$ cat config.mk
export PLATFORM = asap7
export DESIGN_NAME = bus_rr_multi_arbiter_flat
export DESIGN_NICKNAME = d
export VERILOG_FILES = /design/src/rtl/bus_rr_multi_arbiter_if.sv /design/src/rtl/bus_rr_multi_arbiter.sv /design/src/flat_wrapper.sv
export SDC_FILE = /design/constraint.sdc
export NUM_CORES = 1
export LEC_CHECK = 0
export BUFFER_PORTS_ARGS = -buffer_cell BUFx2_ASAP7_75t_R
export CAP_MARGIN = 30
export CORE_UTILIZATION = 47
export CORNER = TC
export CTS_BUF_LIST = BUFx8_ASAP7_75t_R
export DETAILED_ROUTE_END_ITERATION = 6
export PLACE_DENSITY = 0.83
export SYNTH_ARGS = -nofsm -noshare
export SYNTH_HDL_FRONTEND = slang
export SYNTH_SLANG_ARGS = --single-unit
$ cat constraint.sdc
# times in ps, capacitances in fF
create_clock -name clk -period 345 [get_ports clk]
set_clock_uncertainty 15 [all_clocks]
set_input_delay 34.5 -clock clk [delete_from_list [all_inputs] [get_ports clk]]
set_output_delay 34.5 -clock clk [all_outputs]
set_load 5 [all_outputs]
$ cat src/rtl/bus_rr_multi_arbiter_if.sv
// bus_if: driver-FIFO side of the multi-bus arbiter, all buses side by side.
// The master modport is the arbiter; the slave modport is the FIFO/driver side.
// Optional macro BUS_ARB_ERR_EN adds the per-bus err status vector.
interface bus_if #(
    parameter int bits    = 1,
    parameter int drvrs   = 4,
    parameter int pckg_sz = 16
);
    logic [bits-1:0][drvrs-1:0]              pndng;
    logic [bits-1:0][drvrs-1:0][pckg_sz-1:0] D_pop;
    logic [bits-1:0][drvrs-1:0]              pop;
    logic [bits-1:0][drvrs-1:0]              push;
    logic [bits-1:0][drvrs-1:0][pckg_sz-1:0] D_push;
    logic [bits-1:0]                         busy;
`ifdef BUS_ARB_ERR_EN
    logic [bits-1:0]                         err;

    modport master (input pndng, input D_pop, output pop, output push,
                    output D_push, output busy, output err);
    modport slave  (output pndng, output D_pop, input pop, input push,
                    input D_push, input busy, input err);
`else
    modport master (input pndng, input D_pop, output pop, output push,
                    output D_push, output busy);
    modport slave  (output pndng, output D_pop, input pop, input push,
                    input D_push, input busy);
`endif
endinterface

$ cat src/rtl/bus_rr_multi_arbiter.sv
// bus_rr_multi_arbiter: `bits` independent buses, each with `drvrs` driver
// FIFOs. Per bus an IDLE -> POP -> DELIVER FSM grants one pending driver
// (round-robin or fixed priority), pops its head packet and pushes it to the
// destination named in the top byte (unicast, or broadcast excluding source).
// Optional macro BUS_ARB_ERR_EN adds err[b], a one-cycle pulse for packets
// with an invalid destination.
module bus_rr_multi_arbiter #(
    parameter int         bits      = 1,
    parameter int         drvrs     = 4,
    parameter int         pckg_sz   = 16,
    parameter logic [7:0] broadcast = 8'hFF,
    parameter int         ARB_MODE  = 0
) (
    input  logic  clk,
    input  logic  reset,
    bus_if.master bus
);
    localparam int            PW   = $clog2(drvrs);
    localparam logic [PW-1:0] LAST = PW'(drvrs - 1);

    typedef enum logic [1:0] {IDLE = 2'd0, POP = 2'd1, DELIVER = 2'd2} state_e;

    state_e                        state_q  [bits];
    state_e                        state_d  [bits];
    logic [PW-1:0]                 grant_q  [bits];
    logic [PW-1:0]                 grant_d  [bits];
    logic [PW-1:0]                 rr_ptr_q [bits];
    logic [PW-1:0]                 rr_ptr_d [bits];
    logic [bits-1:0][drvrs-1:0]    pop_q, pop_d;
    logic [bits-1:0][drvrs-1:0]    push_q, push_d;
    logic [bits-1:0][pckg_sz-1:0]  data_q, data_d;
    logic [bits-1:0]               busy_q, busy_d;
`ifdef BUS_ARB_ERR_EN
    logic [bits-1:0]               err_q, err_d;
`endif
    logic [bits-1:0][drvrs-1:0][pckg_sz-1:0] d_push_w;

    // Next-state, arbitration and delivery decode for every bus.
    always_comb begin
        logic [PW-1:0] sel;
        logic [PW-1:0] cand;
        logic          found;
        logic [7:0]    dest;
        int            idx;
        // NOTE: every _d and scratch variable gets a default before any branch,
        // so no path leaves one unassigned and no latch is inferred.
        state_d  = state_q;
        grant_d  = grant_q;
        rr_ptr_d = rr_ptr_q;
        pop_d    = '0;
        push_d   = '0;
        data_d   = data_q;
        busy_d   = busy_q;
`ifdef BUS_ARB_ERR_EN
        err_d    = '0;
`endif
        sel   = '0;
        cand  = '0;
        found = 1'b0;
        dest  = '0;
        idx   = 0;
        for (int b = 0; b < bits; b++) begin
            sel   = '0;
            found = 1'b0;
            if (ARB_MODE == 0) begin
                // Scan rr_ptr+1 upward, wrapping, first pending driver wins.
                for (int k = 1; k <= drvrs; k++) begin
                    idx = int'(rr_ptr_q[b]) + k;
                    if (idx >= drvrs) idx = idx - drvrs;
                    cand = PW'(idx);
                    if (!found && bus.pndng[b][cand]) begin
                        found = 1'b1;
                        sel   = cand;
                    end
                end
            end else begin
                // Fixed priority: lowest pending index wins.
                for (int i = drvrs - 1; i >= 0; i--) begin
                    if (bus.pndng[b][i]) begin
                        found = 1'b1;
                        sel   = PW'(i);
                    end
                end
            end

            case (state_q[b])
                IDLE: begin
                    if (found) begin
                        grant_d[b]     = sel;
                        pop_d[b][sel]  = 1'b1;
                        state_d[b]     = POP;
                        busy_d[b]      = 1'b1;
                    end
                end
                POP: begin
                    // Capture the granted head and decode its destination now
                    // so push is registered for the DELIVER cycle.
                    data_d[b] = bus.D_pop[b][grant_q[b]];
                    dest      = bus.D_pop[b][grant_q[b]][pckg_sz-1 -: 8];
                    if (dest == broadcast) begin
                        push_d[b]             = '1;
                        push_d[b][grant_q[b]] = 1'b0;
                    end else if (int'(dest) < drvrs) begin
                        push_d[b][dest[PW-1:0]] = 1'b1;
                    end else begin
`ifdef BUS_ARB_ERR_EN
                        err_d[b] = 1'b1;
`endif
                    end
                    if (ARB_MODE == 0) rr_ptr_d[b] = grant_q[b];
                    state_d[b] = DELIVER;
                    busy_d[b]  = 1'b1;
                end
                DELIVER: begin
                    state_d[b] = IDLE;
                    busy_d[b]  = 1'b0;
                end
                default: begin
                    state_d[b] = IDLE;
                    busy_d[b]  = 1'b0;
                end
            endcase
        end
    end

    // State and registered outputs; synchronous reset drops any in-flight packet.
    always_ff @(posedge clk) begin
        if (reset) begin
            for (int b = 0; b < bits; b++) begin
                state_q[b]  <= IDLE;
                grant_q[b]  <= '0;
                rr_ptr_q[b] <= LAST;
            end
            pop_q  <= '0;
            push_q <= '0;
            // NOTE: the capture register is a plain per-bus flop, not a memory
            // array, so it takes reset like every other register here.
            data_q <= '0;
            busy_q <= '0;
`ifdef BUS_ARB_ERR_EN
            err_q  <= '0;
`endif
        end else begin
            // NOTE: non-blocking assignments so every flop samples the
            // pre-edge value of the others, independent of statement order.
            state_q  <= state_d;
            grant_q  <= grant_d;
            rr_ptr_q <= rr_ptr_d;
            pop_q    <= pop_d;
            push_q   <= push_d;
            data_q   <= data_d;
            busy_q   <= busy_d;
`ifdef BUS_ARB_ERR_EN
            err_q    <= err_d;
`endif
        end
    end

    // Every driver on a bus sees the same delivered packet.
    always_comb begin
        for (int b = 0; b < bits; b++)
            for (int i = 0; i < drvrs; i++)
                d_push_w[b][i] = data_q[b];
    end

    assign bus.pop    = pop_q;
    assign bus.push   = push_q;
    assign bus.busy   = busy_q;
    assign bus.D_push = d_push_w;
`ifdef BUS_ARB_ERR_EN
    assign bus.err    = err_q;
`endif

endmodule

$ cat src/flat_wrapper.sv
// flat-port wrapper written by rule: the top's interface ports become plain ports
module bus_rr_multi_arbiter_flat 
#(
    parameter int         bits      = 1,
    parameter int         drvrs     = 4,
    parameter int         pckg_sz   = 16,
    parameter logic [7:0] broadcast = 8'hFF,
    parameter int         ARB_MODE  = 0
)
  (clk, reset, bus_pndng, bus_D_pop, bus_pop, bus_push, bus_D_push, bus_busy);
  bus_if #(.bits(bits), .drvrs(drvrs), .pckg_sz(pckg_sz)) bus_i ();
  input  logic clk;
  input  logic reset;
  input wire logic [$bits(bus_i.pndng)-1:0] bus_pndng;
  input wire logic [$bits(bus_i.D_pop)-1:0] bus_D_pop;
  output wire logic [$bits(bus_i.pop)-1:0] bus_pop;
  output wire logic [$bits(bus_i.push)-1:0] bus_push;
  output wire logic [$bits(bus_i.D_push)-1:0] bus_D_push;
  output wire logic [$bits(bus_i.busy)-1:0] bus_busy;
  assign bus_i.pndng = bus_pndng;
  assign bus_i.D_pop = bus_D_pop;
  assign bus_pop = bus_i.pop;
  assign bus_push = bus_i.push;
  assign bus_D_push = bus_i.D_push;
  assign bus_busy = bus_i.busy;
  bus_rr_multi_arbiter #(.bits(bits), .drvrs(drvrs), .pckg_sz(pckg_sz), .broadcast(broadcast), .ARB_MODE(ARB_MODE)) u_core (.clk(clk), .reset(reset), .bus(bus_i));
endmodule
After elaboration in Yosys (flattened, before gate mapping)
Index checks and enable logic that the tools add are counted.
{"block": "op_classes", "bitwise_logic": 4, "n_reduce_logical": 13, "n_eq_ne": 3, "magnitude_cmp": 15, "n_mux": 34, "n_addsub": 8}
{"op": "$bmux W16 S2", "count": 1}
{"op": "$lt A2 B3 Y1 const B", "count": 7}
{"op": "$mux W2", "count": 9}
{"op": "$mux W16", "count": 1}
{"op": "$mux W1", "count": 12}
{"op": "$ge A3 B3 Y1 const B", "count": 3}
{"op": "$bmux W1 S2", "count": 4}
{"op": "$eq A8 B8 Y1 const B", "count": 1}
{"op": "$lt A8 B3 Y1 const B", "count": 1}
{"op": "$mux W4", "count": 2}
{"op": "$sub A2 B1 Y2 const B", "count": 4}
{"op": "$add A2 B2 Y3 const B", "count": 2}
{"op": "$demux W1 S2", "count": 3}
{"op": "$ge A2 B1 Y1 const B", "count": 3}
{"op": "$logic_and A1 B1 Y1", "count": 6}
{"op": "$add A2 B3 Y4 const B", "count": 1}
{"op": "$ge A4 B3 Y1 const B", "count": 1}
{"op": "$not A4 Y4", "count": 1}
{"op": "$pmux W2 S2", "count": 1}
{"op": "$add A2 B1 Y3 const B", "count": 1}
{"op": "$logic_not A1 Y1", "count": 3}
{"op": "$not A1 Y1", "count": 3}
{"op": "$reduce_or A3 Y1", "count": 1}
{"op": "$eq A2 B1 Y1 const B", "count": 1}
{"op": "other kinds (5)", "count": 5}
{"block": "word_totals", "ff_bits": 31, "wordCells": 84, "out_inout_bits": 73, "inputBits": 70}

Logic depth before layout (Yosys ltp)
Gate-level depths: netlist (run 1).
{"block": "depth", "depth_word": 19, "mapped_depth": 7, "mapped_depth_nobuf": 5}

Worst setup path after synthesis (run 1)
OpenSTA, ideal clock, no wires.
{"block": "synth_timing", "kind": "register to register", "start": "register u_core.grant_q[1] in the netlist's numbering", "end": "register u_core.push_q, in the netlist u_core.bus.push[0]", "path_stages_with_launch": 7, "t_arrival_ps": 259.7, "period_less_slack_ps": 296.2, "setup_slack_ps": 48.8, "path_buffers": 1, "required_time_ps": 308.5, "setup_time_ps": 21.5, "cell_sequence": "DFFHQNx1 INVx2 BUFx2 OA211x2 OR4x1 OR5x1 AOI21x1"}
{"block": "synth_via", "elab_chain_len": 8, "word_cells_on_any_way": 17, "classes_between": "order compare: 5; eq/ne: 1; mux: 8; bitwise: 1; reduce/logical: 2"}
{"element": "start: declaration", "line": "bus_rr_multi_arbiter.sv:25", "source": "logic [PW-1:0] grant_q [bits];"}
{"element": "start signal: assignment", "line": "bus_rr_multi_arbiter.sv:147", "source": "grant_q <= grant_d;"}
{"element": "$bmux W16 S2", "line": "bus_rr_multi_arbiter.sv:99", "source": "dest = bus.D_pop[b][grant_q[b]][pckg_sz-1 -: 8];"}
{"element": "$mux W16 (implied by the code)", "line": "bus_rr_multi_arbiter.sv:99"}
{"element": "$lt A2 B3 Y1 (implied by the code) / $ge A2 B1 Y1 (equally long branches)", "line": "bus_rr_multi_arbiter.sv:104", "source": "push_d[b][dest[PW-1:0]] = 1'b1;"}
{"element": "$logic_and A1 B1 Y1 (implied by the code)", "line": "bus_rr_multi_arbiter.sv:104"}
{"element": "$mux W1 (implied by the code)", "line": "bus_rr_multi_arbiter.sv:104"}
{"element": "$demux W1 S2", "line": "bus_rr_multi_arbiter.sv:104"}
{"element": "$mux W4", "line": "bus_rr_multi_arbiter.sv:103", "source": "end else if (int'(dest) < drvrs) begin"}
{"element": "$mux W4 (*)", "line": "bus_rr_multi_arbiter.sv:100", "source": "if (dest == broadcast) begin"}
{"element": "end signal: assignment", "line": "bus_rr_multi_arbiter.sv:150", "source": "push_q <= push_d;"}
{"element": "end: declaration", "line": "bus_rr_multi_arbiter.sv:30", "source": "logic [bits-1:0][drvrs-1:0] push_q, push_d;"}
Every way passes the cells marked *; elsewhere a longest branch is shown, timed or not. The select of a mux whose other input is x is not followed.
A chain may end at the register's enable or synchronous reset.

Worst setup path in the final report (run 1)
{"block": "layout_timing", "start": "register u_core.grant_q[0] in the netlist's numbering", "end": "register u_core.push_q, in the netlist u_core.bus.push[1]"}
Same word-level chain as after synthesis.

==> results of run 1 <==
[cell families after synthesis]
kind of cell | count (synthesis) | share of synthesized area
compound gates | 80 | 0.293
flops | 31 | 0.282
simple gates | 66 | 0.197
buf+inv | 115 | 0.227
[worst max-delay path, stage by stage (launching register included)]
cell and delay (ps):
DFFHQNx1 64, BUFx10 40, NAND2x1 13, OA211x2 42, OR4x1 48, OR5x1 54
AOI21x1 14
[layout by cell type, fill, tap and decap left out, types with 2 or more instances in the layout]
cell,netlist,layout
OAI22x1,3,3
AND2x2,9,9
OA21x2,2,2
AO21x1,17,17
NOR3x1,2,2
NOR2x1,3,3
NAND2x1,23,23
DFFHQNx1,31,31
OR5x1,7,7
BUFx2,60,143
OAI21x1,6,6
AO22x1,3,3
INVx2,1,2
BUFx3,1,3
OR2x2,6,6
AND3x1,3,3
AO222x2,5,5
AOI21x1,4,4
OR3x1,4,4
BUFx8,0,6
AND4x1,2,2
OR4x1,6,6
OA211x2,37,37
INVx1,51,51
[metrics by stage]
stage	util	hold WS [ps]	cell area [µm²]
detailed placement	0.595	38.7	39.6
global route	0.613	7.34	40.8
global placement	0.595	39.1	39.6
finish	0.613	6.00	40.8
floorplan	-	15.2	32.0
CTS	0.613	5.54	40.8
[what timing repair did]
item,4_1_cts,5_1_grt
hold endpoints to repair,3,0
setup buffers,0,0
hold buffers,1,0
[area by class of cell]
type | instances | area, µm²
sequential | 31 | 9.04
tap | 60 | 1.75
inverter | 52 | 2.29
multi-input combinational | 146 | 15.7
fill | 376 | 25.7
clock buffer | 6 | 1.05
timing repair buffer | 147 | 10.9
clock inverter | 1 | 0.0583
[registers in the layout (all words and copies together), names as in the netlist]
name	cells
u_core.data_q	16
u_core.bus.pop	4
u_core.bus.push	4
u_core.grant_q	2
u_core.rr_ptr_q	2
u_core.state_q	2
u_core.bus.busy	1
[worst max path at each step]
| stage | from | end |
|---|---|---|
| after floorplan | u_core.grant_q[1] | u_core.bus.push[0] |
| after global placement | u_core.grant_q[0] | u_core.bus.push[1] |
| after CTS | u_core.grant_q[0] | u_core.bus.push[1] |
| final | u_core.grant_q[0] | u_core.bus.push[1] |
| after detailed placement | u_core.grant_q[0] | u_core.bus.push[1] |
| after global routing | u_core.grant_q[0] | u_core.bus.push[1] |
[report_power, final]
group / switching, mW / internal [mW] / total (mW)
sequential: 0.00475 / 0.122 / 0.127
clock: 0.0361 / 0.0595 / 0.0957
combinational: 0.119 / 0.0806 / 0.200
[layer usage]
layer,up-vias,track usage,share of wire
M3,206,0.167,0.46
M7,-,0,0
M5,0,0.0597,0.13
M6,0,0,0
M2,1356,0.160,0.30
M1,1131,-,-
M4,107,0.0378,0.11
==> results.py, run 1 <==
metrics = {
    "run_status": {
        "outcome": "finished clean",
    },
    "sta": {
        "slew_headroom": 0.653,
        "fmax_mhz": 3150,
        "rsz0062_at_grt": "false",
        "finalHoldViolCount": 0,
        "tightest_slew_ps": 111,
        "setup_ws_ps": 27.9,
        "fin_crit_ps": 317,
        "setup_viol": 0,
        "slew_viol_final": 0,
        "fin_crit_sh": 0.919,
        "fin_setup_tns_ps": 0,
    },
    "die": {
        "placementRows": 30,
        "start_util": 0.481,
        "io-pin-count": 143,
        "core-area_um2": 66.5,
        "die_w_um": 10.3,
        "die_area_um2": 105,
        "die-height_um": 10.3,
    },
    "clock_tree": {
        "root_buffer": "BUFx8",
        "clock_path_buffers": 2,
        "clk_pin_slew_ps": 13,
        "cts-buffers-inserted": 5,
        "clkSinkCount": 31,
        "cts_max_level": 2,
        "clock_latency_ps": 46,
        "cts_resized": 0,
        "cts_tree": "done",
    },
    "layout": {
        "fin_nets": 453,
        "fin_cells": 443,
        "drive_gt1_frac": 0.559,
        "antenna_cells": 0,
        "syn_to_final_growth_pct": 27.4,
    },
    "critical_path": {
        "cp-start-kind": "register",
        "crit_required_ps": 361,
        "r2r_slack_ps": 28,
        "reg2reg_depth": 6,
        "r2r_start": "u_core.grant_q[0]",
        "cp.arrival_ps": 333,
        "end_kind": "register",
        "critPathKind": "reg2reg",
        "critPathMaxFanout": 44,
        "reg2reg_to": "u_core.bus.push[1]",
    },
    "placed_design": {
        "gp_congestion": 0.513,
        "dpl.cell_count": 435,
        "hpwl_um": 632,
        "placement.setup.worst_slack_ps": 33.3,
        "io_buffer_count": 142,
    },
    "synthesis": {
        "yosysSeqAreaShare": 0.282,
        "syn_inst": 292,
        "synth_common_cells": "60 x BUFx2, 51 x INVx1, 37 x OA211x2, 31 x DFFHQNx1, 23 x NAND2x1",
        "synth-seq-cells": 31,
        "synth_area_leaders": "DFFHQNx1 28%, BUFx2 14%, OA211x2 13%",
        "postSynth.asyncResetShare": 0,
        "yosysTopAreaCell": "DFFHQNx1",
        "avgSynthCellArea_um2": 0.110,
        "ys.flop_type": "DFFHQNx1",
        "syn-num-nets": 362,
        "yosysMostFrequentCell": "BUFx2",
        "synth_area_um2": 32.0,
        "yosysWarnings": 1,
        "synth_top_cell_area_share": 0.282,
        "synth.distinct_cells": 28,
    },
    "min_path": {
        "whs_path_depth": 3,
        "min_path_type": "in2reg",
        "min-delay-start": "reset",
        "hold_path_end": "u_core.grant_q[0]",
    },
    "route": {
        "totalWireLength_um": 748,
        "wl_m3_um": 343,
        "drt_iter0_markers": 32,
        "drc": 0,
        "drt.antenna.violating_nets": 0,
        "viasPerCell": 6.32,
        "wire_per_inst_um": 1.69,
        "wl_m2_um": 225,
        "wl_m4_um": 84,
        "first_pass_iters": 4,
        "vias": 2800,
    },
    "power": {
        "p_total_uw": 423,
        "powerDensity_nw_per_um2": 10400,
        "peakVddDrop_uv": 2400,
        "power_leakage_nw": 35.2,
    },
    "global_routing": {
        "grt.total_usage": 0.0863,
        "grt_remaining_overflow": 0,
        "grt_pass1_vias": 2735,
        "grt_max_degree": 45,
        "grt_pass1_wl_um": 1150,
    },
    "flow_run": {
        "drv_cap": 0,
    },
}
Note: power is estimated with default switching activity, not from simulation.
==> run 2: changes to the inputs <==
--- a/config.mk
+++ b/config.mk
@@ -12,6 +12,7 @@
 export CTS_BUF_LIST = BUFx8_ASAP7_75t_R
 export DETAILED_ROUTE_END_ITERATION = 6
 export PLACE_DENSITY = 0.83
+export SETUP_SLACK_MARGIN = 2.0
 export SYNTH_ARGS = -nofsm -noshare
 export SYNTH_HDL_FRONTEND = slang
 export SYNTH_SLANG_ARGS = --single-unit
==> constraint.sdc (replaced) <==
# times in ps, capacitances in fF
create_clock -name clk -period 300 [get_ports clk]
set_clock_uncertainty 15 [all_clocks]
set_input_delay 30 -clock clk [delete_from_list [all_inputs] [get_ports clk]]
set_output_delay 30 -clock clk [all_outputs]
set_load 5 [all_outputs]
==> run 2 against run 1 <==
Routed wire length shrank 0.94%. Sequential share of layout area shrank 0.37 points. Clock-buffer cell count shrank 1.
==> results.py, run 2 (same netlist as run 1, synthesis figures left out) <==
metrics = {
    "critical_path": {
        "cp_top_family": "simple AND/OR/NAND/NOR gates",
        "cp_cell_sequence": "BUFx4, OA211x2, OR4x1, OR5x1, AOI21x1",
        "cp.depth": 5,
        "cp-start-kind": "register",
        "critPathKind": "reg2reg",
        "crit_required_ps": 317,
        "critPathMaxFanout": 23,
        "slowest_delay_ps": 58,
        "end_kind": "register",
        "cp.arrival_ps": 313,
        "reg2reg_depth": 5,
        "critPathSlowestCell": "DFFHQNx1",
        "cp_num_buf_inv": 1,
    },
    "die": {
        "die_w_um": 10.3,
        "placementRows": 30,
        "core-area_um2": 66.5,
        "start_util": 0.481,
        "die_area_um2": 105,
        "io-pin-count": 143,
        "die-height_um": 10.3,
    },
    "route": {
        "wire_per_inst_um": 1.64,
        "vias": 2781,
        "wl_m3_um": 328,
        "first_pass_iters": 4,
        "totalWireLength_um": 741,
        "drc": 0,
        "wl_m4_um": 80,
        "viasPerCell": 6.15,
        "drt.antenna.violating_nets": 0,
        "wl_m2_um": 235,
        "drt_iter0_markers": 68,
    },
    "sta": {
        "fin_crit_ps": 296,
        "finalHoldViolCount": 0,
        "slew_viol_final": 0,
        "setup_viol": 0,
        "finalHoldWorstSlack_ps": 1.23,
        "tightest_slew_ps": 85.8,
        "fin_crit_sh": 0.986,
        "rsz0062_at_grt": "true",
        "setup_ws_ps": 4.11,
        "fmax_mhz": 3380,
        "slew_headroom": 0.732,
        "fin_setup_tns_ps": 0,
    },
    "layout": {
        "final_common_cell": "BUFx2",
        "largest_reg_flops": 16,
        "antenna_cells": 0,
        "syn_to_final_growth_pct": 29.5,
        "top_register": "u_core.data_q",
        "fin_nets": 461,
        "layout_common_cells": "143 x BUFx2, 53 x INVx1, 37 x OA211x2",
        "fin_util": 0.623,
        "drive_gt1_frac": 0.564,
    },
    "clock_tree": {
        "cts_resized": 0,
        "clk_pin_slew_ps": 13,
        "cts-buffers-inserted": 5,
        "clock_path_buffers": 2,
        "clock_latency_ps": 46,
        "post-cts-setup-buffer-count": 0,
        "cts_max_level": 2,
        "clkSinkCount": 31,
        "root_buffer": "BUFx8",
        "cts_tree": "done",
    },
    "power": {
        "powerDensity_nw_per_um2": 11600,
        "peakVddDrop_uv": 3000,
        "p_int_uw": 297,
        "p_switching_uw": 185,
        "p_total_uw": 483,
        "power_frac_seq": 0.302,
        "p_sw_frac": 0.384,
        "power_leakage_nw": 36.2,
        "power_frac_comb": 0.490,
        "pwr-share-clk": 0.207,
    },
    "global_routing": {
        "grt_pass1_wl_um": 1130,
        "grt_busiest_layer": "M3",
        "grt_max_degree": 47,
        "grt.total_usage": 0.0843,
        "grtUsagem4": 0.0390,
        "grt_pass1_vias": 2741,
        "grt_remaining_overflow": 0,
        "m3_usage": 0.160,
        "grt_util_m2": 0.158,
    },
    "placed_design": {
        "io_buffer_count": 142,
        "hpwl_um": 627,
        "gp_congestion": 0.522,
        "placement.setup.worst_slack_ps": 5.04,
    },
    "flow_run": {
        "drv_cap": 0,
    },
    "run_status": {
        "outcome": "finished clean",
    },
    "min_path": {
        "whs_path_depth": 3,
        "min_path_type": "in2reg",
    },
}
==> run 2: changes by cell type in the layout (fill, tap and decap cells not counted), sizes merged <==
| cell | previous run | this run |
|---|---|---|
| BUF | 153 | 160 |
| INV | 53 | 55 |
==> run 2: through the flow <==
step	area, µm²	instances
after detailed placement	40.3	442
after global placement	40.3	442
after CTS	41.3	451
final	41.5	452
after global routing	41.5	452
after floorplan	32.0	292
==> run 2: per-layer routing <==
| metal | vias up | share of wire |
|---|---|---|
| M6 | 0 | 0 |
| M2 | 1311 | 0.32 |
| M5 | 0 | 0.13 |
| M1 | 1148 | - |
| M3 | 218 | 0.44 |
| M4 | 104 | 0.11 |
| M7 | - | 0 |
==> run 2: what timing repair did <==
item	CTS	global route
hold buffers	1	0
endpoints found under the setup margin	0	4
hold endpoints to repair	3	0
==> run 2: cell type report <==
class                      instances  area (µm²)
fill                             377        25.0
multi-input combinational        146        15.7
timing repair buffer             155        11.7
sequential                        31        9.04
inverter                          52        2.29
tap                               60        1.75
clock buffer                       5       0.875
clock inverter                     3       0.146
==> run 2: power by group through the flow <==
| stage | Sequential, mW | Clock [mW] | Combinational, mW |
|---|---|---|---|
| after global routing | 0.146 | 0.105 | 0.246 |
| after global placement | 0.149 | 0 | 0.234 |
| after floorplan | 0.149 | 0 | 0.196 |
| after detailed placement | 0.149 | 0 | 0.236 |
| final | 0.146 | 0.100 | 0.237 |
| after CTS | 0.146 | 0.100 | 0.237 |
==> run 2: worst paths after layout <==
check / endpoint / from / slack [ps]
setup / recovery: u_core.bus.push[0] / u_core.grant_q[0] / 4
setup reg to reg: u_core.bus.push[0] / u_core.grant_q[0] / 4
hold / removal: u_core.grant_q[0] / reset / 1
hold reg to reg: u_core.state_q[0] / u_core.state_q[0] / 62
==> run 2: tightest hold or removal path: cells and delay by family <==
family | cells | cell delay [ps]
buffers and inverters | 2 | 34
AO/OA/AOI/OAI | 1 | 10
